`src/rtl/rv_pkg.sv`:
```
// Shared fetch-side types.
//   NOP_INSTR     : addi x0,x0,0, loaded into IF/ID for every bubble
//   fetch_state_t : fetch request/response sequencing states
//   ifid_t        : IF/ID pipeline register contents
package rv_pkg;

  localparam int IFID_XLEN = 32;
  localparam logic [31:0] NOP_INSTR = 32'h0000_0013;

  typedef enum logic [1:0] {REQ, WAIT, HOLD, DROP} fetch_state_t;

  typedef struct packed {
    logic [31:0]          instr;
    logic [IFID_XLEN-1:0] pc;
    logic [IFID_XLEN-1:0] pcplus4;
    logic                 valid;
  } ifid_t;

  function automatic ifid_t ifidBubble();
    return '{instr: NOP_INSTR, pc: '0, pcplus4: '0, valid: 1'b0};
  endfunction

endpackage

```
`src/rtl/if_id_reg.sv`:
```
// IF/ID pipeline register.
//   clk   : rising-edge clock
//   reset : synchronous active-high, loads a bubble
//   ld    : load d (ignored while clr/reset)
//   clr   : load a bubble (redirect)
//   d / q : next / current IF/ID contents
module if_id_reg
  import rv_pkg::*;
(
  input  logic  clk,
  input  logic  reset,
  input  logic  ld,
  input  logic  clr,
  input  ifid_t d,
  output ifid_t q
);

  always_ff @(posedge clk) begin
    if (reset || clr) begin
      q <= ifidBubble();
    end else if (ld) begin
      q <= d;
    end
  end

endmodule

```
`src/rtl/fetch_stage.sv`:
```
// Instruction fetch stage plus IF/ID register.
// Holds the fetch PC, issues one imem request at a time, buffers a response
// that arrives while decode is stalled, and redirects on a resolved branch.
//   clk, reset                 : clock, synchronous active-high reset
//   stallF, stallD, flushD     : hazard controls
//   pc_targetD                 : redirect target (bit 0 ignored)
//   imem_req_valid/ready/addr  : request handshake, addr = pcF
//   imem_rsp_valid/data        : in-order single-cycle response pulse
//   pcF                        : current fetch PC
//   instrD, pcD, pcplus4D, validD : IF/ID outputs to decode
//
// state | meaning
// ------+---------------------------------------------------------------
// REQ   | no request outstanding; request pcF unless stallF
// WAIT  | request for pcF outstanding, response still to come
// HOLD  | response captured in bufInstr, waiting for decode to release
// DROP  | outstanding request is wrong-path; its response is discarded
module fetch_stage
  import rv_pkg::*;
#(
  parameter int              XLEN     = 32,
  parameter logic [XLEN-1:0] RESET_PC = '0
) (
  input  logic            clk,
  input  logic            reset,
  input  logic            stallF,
  input  logic            stallD,
  input  logic            flushD,
  input  logic [XLEN-1:0] pc_targetD,
  output logic            imem_req_valid,
  input  logic            imem_req_ready,
  output logic [XLEN-1:0] imem_req_addr,
  input  logic            imem_rsp_valid,
  input  logic [31:0]     imem_rsp_data,
  output logic [XLEN-1:0] pcF,
  output logic [31:0]     instrD,
  output logic [XLEN-1:0] pcD,
  output logic [XLEN-1:0] pcplus4D,
  output logic            validD
);

  fetch_state_t    state;
  logic [31:0]     bufInstr;
  logic [XLEN-1:0] pcPlus4F;
  logic            redirect;
  logic            reqFire;
  logic            deliver;
  logic [31:0]     deliverInstr;
  ifid_t           ifidD;
  ifid_t           ifidQ;

  assign pcPlus4F       = pcF + XLEN'(4);
  // A flush held by a decode stall must not redirect: the jump stays in D.
  assign redirect       = flushD & ~stallD;
  assign imem_req_valid = ~reset & (state == REQ) & ~stallF;
  assign imem_req_addr  = pcF;
  assign reqFire        = imem_req_valid & imem_req_ready;

  // A real instruction enters IF/ID either straight off the response bus or
  // from the stall buffer; every other unstalled cycle loads a bubble.
  always_comb begin
    deliver      = 1'b0;
    deliverInstr = imem_rsp_data;
    case (state)
      WAIT: deliver = imem_rsp_valid & ~stallD;
      HOLD: begin
        deliver      = ~stallD;
        deliverInstr = bufInstr;
      end
      default: ;
    endcase
    ifidD = deliver ? '{instr: deliverInstr, pc: pcF, pcplus4: pcPlus4F, valid: 1'b1}
                    : ifidBubble();
  end

  always_ff @(posedge clk) begin
    if (reset) begin
      state    <= REQ;
      pcF      <= RESET_PC;
      bufInstr <= NOP_INSTR;
    end else if (redirect) begin
      pcF <= pc_targetD & ~XLEN'(1);
      // A request already in flight (or accepted right now) is wrong-path.
      case (state)
        REQ:     state <= reqFire ? DROP : REQ;
        WAIT:    state <= imem_rsp_valid ? REQ : DROP;
        HOLD:    state <= REQ;
        DROP:    state <= imem_rsp_valid ? REQ : DROP;
        default: state <= REQ;
      endcase
    end else begin
      case (state)
        REQ: if (reqFire) state <= WAIT;
        WAIT: begin
          if (imem_rsp_valid) begin
            if (stallD) begin
              bufInstr <= imem_rsp_data;
              state    <= HOLD;
            end else begin
              state <= REQ;
            end
          end
        end
        HOLD:    if (!stallD) state <= REQ;
        DROP:    if (imem_rsp_valid) state <= REQ;
        default: state <= REQ;
      endcase
      if (deliver) pcF <= pcPlus4F;
    end
  end

  if_id_reg u_ifid (
    .clk   (clk),
    .reset (reset),
    .ld    (~stallD),
    .clr   (redirect),
    .d     (ifidD),
    .q     (ifidQ)
  );

  assign instrD   = ifidQ.instr;
  assign pcD      = ifidQ.pc;
  assign pcplus4D = ifidQ.pcplus4;
  assign validD   = ifidQ.valid;

endmodule

```
`config.mk`:
```
export PLATFORM = asap7
export DESIGN_NAME = fetch_stage
export DESIGN_NICKNAME = d
export VERILOG_FILES = /design/src/rtl/rv_pkg.sv /design/src/rtl/if_id_reg.sv /design/src/rtl/fetch_stage.sv
export SDC_FILE = /design/constraint.sdc
export NUM_CORES = 1
export LEC_CHECK = 0
export BUFFER_PORTS_ARGS = -buffer_cell BUFx2_ASAP7_75t_R
export CAP_MARGIN = 20
export CORE_UTILIZATION = 55
export CORNER = BC
export CTS_CLUSTER_SIZE = 16
export DETAILED_ROUTE_END_ITERATION = 10
export GPL_TIMING_DRIVEN = 1
export PLACE_DENSITY_LB_ADDON = 0.25
export SLEW_MARGIN = 20
export SYNTH_ARGS = -nofsm -noshare
export SYNTH_HDL_FRONTEND = slang
export SYNTH_HIERARCHICAL = 1
export SYNTH_MINIMUM_KEEP_SIZE = 0
export SYNTH_SLANG_ARGS = --single-unit
```
`constraint.sdc`:
```
# times in ps, capacitances in fF
create_clock -name clk -period 240 [get_ports clk]
set_input_delay 12 -clock clk [delete_from_list [all_inputs] [get_ports clk]]
set_output_delay 12 -clock clk [all_outputs]
set_load 2 [all_outputs]
```
==> results.rst <==
.. list-table::
   :header-rows: 1

   * - Metric
     - Value
   * - Status
     - completed
   * - Power density of the placed cells
     - 16900 nW/µm²
   * - Number of flip-flops and latches in the synthesized netlist
     - 162
   * - Net total in the final layout
     - 1442
   * - Normalized max-slew margin
     - 0.461
   * - Detailed-route vias per instance
     - 6.73
   * - Hold endpoint
     - u_ifid/q[73]
   * - Biggest area consumer among synthesized cells
     - DFFHQNx1_ASAP7_75t_R
   * - Primary flip-flop cell chosen by synthesis mapping
     - DFFHQNx1_ASAP7_75t_R
   * - Max-cap check violation count
     - 0
   * - WP depth
     - 5
   * - Clock tree from TritonCTS
     - built
   * - Die outline area
     - 284 µm²
   * - End of the worst register-to-register path
     - u_ifid/q[73]
   * - Transition time at the pin with the least slew margin
     - 173 ps
   * - Boundary pin count
     - 233
   * - Wire length of the first global-routing pass
     - 4.32 mm
   * - Critical path arrival
     - 295 ps
   * - Routed length per instance
     - between 1.5 and 2 µm
   * - Summed negative setup slack over all endpoints
     - 0 ps
   * - Initial core utilization
     - 0.563
   * - Count of final max-slew check failures
     - 0
   * - Post-Route WL
     - around 2.7 mm
   * - Data required time of the worst path
     - 301 ps
   * - Setup repair after global routing missed its margin
     - false
   * - Worst path slowest cell
     - OA211x2_ASAP7_75t_R
   * - Start of the worst register-to-register path
     - state[1]
   * - Final HPWL from detailed placement
     - between 1.5 and 2 mm
   * - Top cells by count, synth
     - NAND2x1_ASAP7_75t_R, DFFHQNx1_ASAP7_75t_R, OA211x2_ASAP7_75t_R
   * - Hold Path Origin
     - imem_rsp_data[8]
   * - Post-layout util
     - 0.727
   * - Clock transition at path regs
     - 13 ps
   * - Worst Path Class, Setup
     - register to register
   * - Core Region
     - 216 µm²
   * - Iteration-0 DRC count of the detailed router
     - ~260
   * - Post-synthesis cell area
     - 121 µm²
   * - Top post-synthesis cells by area
     - DFFHQNx1_ASAP7_75t_R, OA211x2_ASAP7_75t_R, NAND2x1_ASAP7_75t_R
   * - Num CTS Buffers
     - 17
   * - Static leakage power
     - approximately 100 nW
   * - Post-synthesis cell count
     - 991
   * - Number of cells on the worst hold path
     - 4
   * - Kind of cell adding the most delay to the critical path
     - compound AO/OA/AOI/OAI gates
   * - Synth-to-Final Area Change
     - 29.1%
   * - Placer Congestion
     - 0.545
   * - Die outline width
     - ~17 µm
   * - Die span in y
     - 16.9 µm
   * - Row cnt
     - 54
   * - Fraction of registers with async set/reset
     - 0
   * - Post-detailed-route count of antenna-violating nets
     - 0
   * - Depth of the worst register-to-register path
     - 5
   * - Drt drc
     - 0
   * - Sequence of cells on the critical path
     - INVx1 -> AND2x2 -> BUFx6f -> OA211x2 -> OA211x2
   * - Worst-case clock buffer depth
     - 2
   * - Yosys warning total
     - 33
   * - Final global-route overflow total
     - 0
   * - Maximum clock rate
     - 4270 MHz
   * - Unique masters post-synth
     - 31
   * - Most frequent CP cell
     - OA211x2_ASAP7_75t_R
   * - Final period util
     - 0.976
   * - Largest net degree at the start of global routing
     - 62
   * - Fraction of post-synthesis cell area in the top cell type by area
     - 0.389
   * - Root cell of the clock tree
     - BUFx4_ASAP7_75t_R
   * - Setup crit start kind
     - register
   * - Portion of the post-synthesis area used by sequential elements
     - 0.389
   * - Via count of the first global-routing pass
     - 9219
   * - IO buf count
     - roughly 230
   * - Minimum setup slack among reg-to-reg paths
     - 6 ps
   * - Class of the worst hold path
     - input pin to register
   * - Number of antenna diodes
     - 0
   * - H-Tree Level Count
     - 4
   * - Longest individual stage delay on the worst path
     - 52 ps
   * - CTS sink cnt
     - 162
   * - Worst ir drop on vdd
     - 7.42 mV
   * - Total via count in the routed design
     - 10000
   * - Final Hold Violating Endpoints
     - 0
   * - Library cell with the highest instance count after synthesis
     - NAND2x1_ASAP7_75t_R
   * - Largest fanout of any net on the critical path
     - 61
   * - Detailed-router iteration count before antenna repair
     - 4
   * - Min Clock Period, post-route
     - 234 ps
   * - Kind of capture point of the worst setup path
     - register
   * - Worst clock skew
     - between 6 and 7 ps
   * - Setup violators final
     - 0
   * - Clock latency reported for the late side of the worst-skew pair
     - roughly 65 ps
   * - Proportion of layout cells with a drive suffix above 1
     - 0.569
   * - Number of buffers and inverters on the critical path
     - 2
   * - Post-synthesis average cell area
     - ~0.12 µm²
   * - Global Route Usage Sum
     - 0.115
==> routing by layer <==
metal / GRT usage / wire (µm) / vias up / part of all wire
M7: 0 / 0 / - / 0
M6: 0 / 0 / 0 / 0
M5: 0.0308 / 105 / 0 / 0.038
M4: 0.0406 / 309 / 129 / 0.11
M3: 0.223 / 1270 / 643 / 0.47
M2: 0.266 / 1040 / 5247 / 0.38
M1: - / - / 4022 / -
==> power by group <==
group | internal (W) | switching [W] | total [W]
registers | 0.00107 | 0.0000341 | 0.00111
logic | 0.000246 | 0.000219 | 0.000465
clock network | 0.000633 | 0.000446 | 0.00108
==> kinds of logic after synthesis <==
| kind of cell | share of synthesized area |
|---|---|
| AOI/OAI and AO/OA | 0.251 |
| xor gates and xnor gates | 0.00528 |
| buffers and inverters | 0.135 |
| DFF | 0.389 |
| other | 0.000360 |
| and+or+nand+nor | 0.219 |
==> worst max path at each step <==
| stage | startpoint | endpoint | slack, ps |
|---|---|---|---|
| floorplan | imem_req_addr[2] | u_ifid/q[31] | 9 |
| global placement | imem_req_addr[10] | u_ifid/q[21] | 17 |
| detailed placement | imem_req_addr[10] | u_ifid/q[20] | 16 |
| CTS | state[1] | imem_req_addr[2] | 9 |
| global route | state[1] | imem_req_addr[2] | 3 |
| finish | state[1] | u_ifid/q[73] | 6 |
==> through the flow <==
| stage | instances | instance area [µm²] | worst slack [ps] | power, W | hold WS [ps] |
|---|---|---|---|---|---|
| 6_report | 1492 | 157 | 5.84 | 0.00265 | 1.60 |
| 5_1_grt | 1492 | 157 | 2.58 | 0.00271 | 0.0112 |
| 2_1_floorplan | 994 | 122 | 8.82 | 0.00144 | 21.1 |
| 4_1_cts | 1486 | 156 | 8.98 | 0.00265 | 0.00511 |
| 3_5_place_dp | 1257 | 136 | 16.2 | 0.00153 | 33.8 |
| 3_3_place_gp | 1257 | 136 | 16.6 | 0.00153 | 33.8 |
==> area by class of cell <==
cell class                 count  area [µm²]
fill                        1100        58.9
clock inverter                 9        1.36
tap                          108        3.15
sequential                   162        47.2
inverter                     137        6.05
clock buffer                  23        5.10
tie                            4       0.175
timing repair buffer         475        35.9
multi-input combinational    574        57.8
==> state kept, by name, summed over array words and instances (netlist names) <==
name           count
u_ifid/q          97
imem_req_addr     31
state              2
bufInstr          32
==> worst reg2reg max path, stage by stage, from the launching register on <==
cell and delay [ps]:
DFFHQNx1_ASAP7_75t_R 47, INVx1_ASAP7_75t_R 18, AND2x2_ASAP7_75t_R 21, BUFx6f_ASAP7_75t_R 19
OA211x2_ASAP7_75t_R 104, OA211x2_ASAP7_75t_R 23
==> repair_timing <==
| item | 4_1_cts | 5_1_grt |
|---|---|---|
| setup buffers | 0 | 0 |
| hold buffers | 197 | 6 |
| setup endpoints to repair | 0 | 1 |
| hold endpoints to repair | 97 | 6 |
| resized for setup | 0 | 1 |
==> cells in the final DEF (no fill, tap or decap), types with 4 or more instances in the layout <==
cell	n
BUFx2_ASAP7_75t_R	433
OR4x1_ASAP7_75t_R	14
TIELOx1_ASAP7_75t_R	4
NOR2x1_ASAP7_75t_R	9
NAND2x1_ASAP7_75t_R	170
AND2x2_ASAP7_75t_R	45
DFFHQNx1_ASAP7_75t_R	162
AO21x1_ASAP7_75t_R	39
BUFx6f_ASAP7_75t_R	11
INVx1_ASAP7_75t_R	135
OR2x2_ASAP7_75t_R	16
AOI211x1_ASAP7_75t_R	5
OAI21x1_ASAP7_75t_R	8
NOR3x1_ASAP7_75t_R	4
AO32x1_ASAP7_75t_R	7
BUFx3_ASAP7_75t_R	31
BUFx10_ASAP7_75t_R	16
OR5x1_ASAP7_75t_R	5
AND3x1_ASAP7_75t_R	13
OA21x2_ASAP7_75t_R	50
OR3x1_ASAP7_75t_R	16
OA211x2_ASAP7_75t_R	161
(Power assumes the default switching activity.)
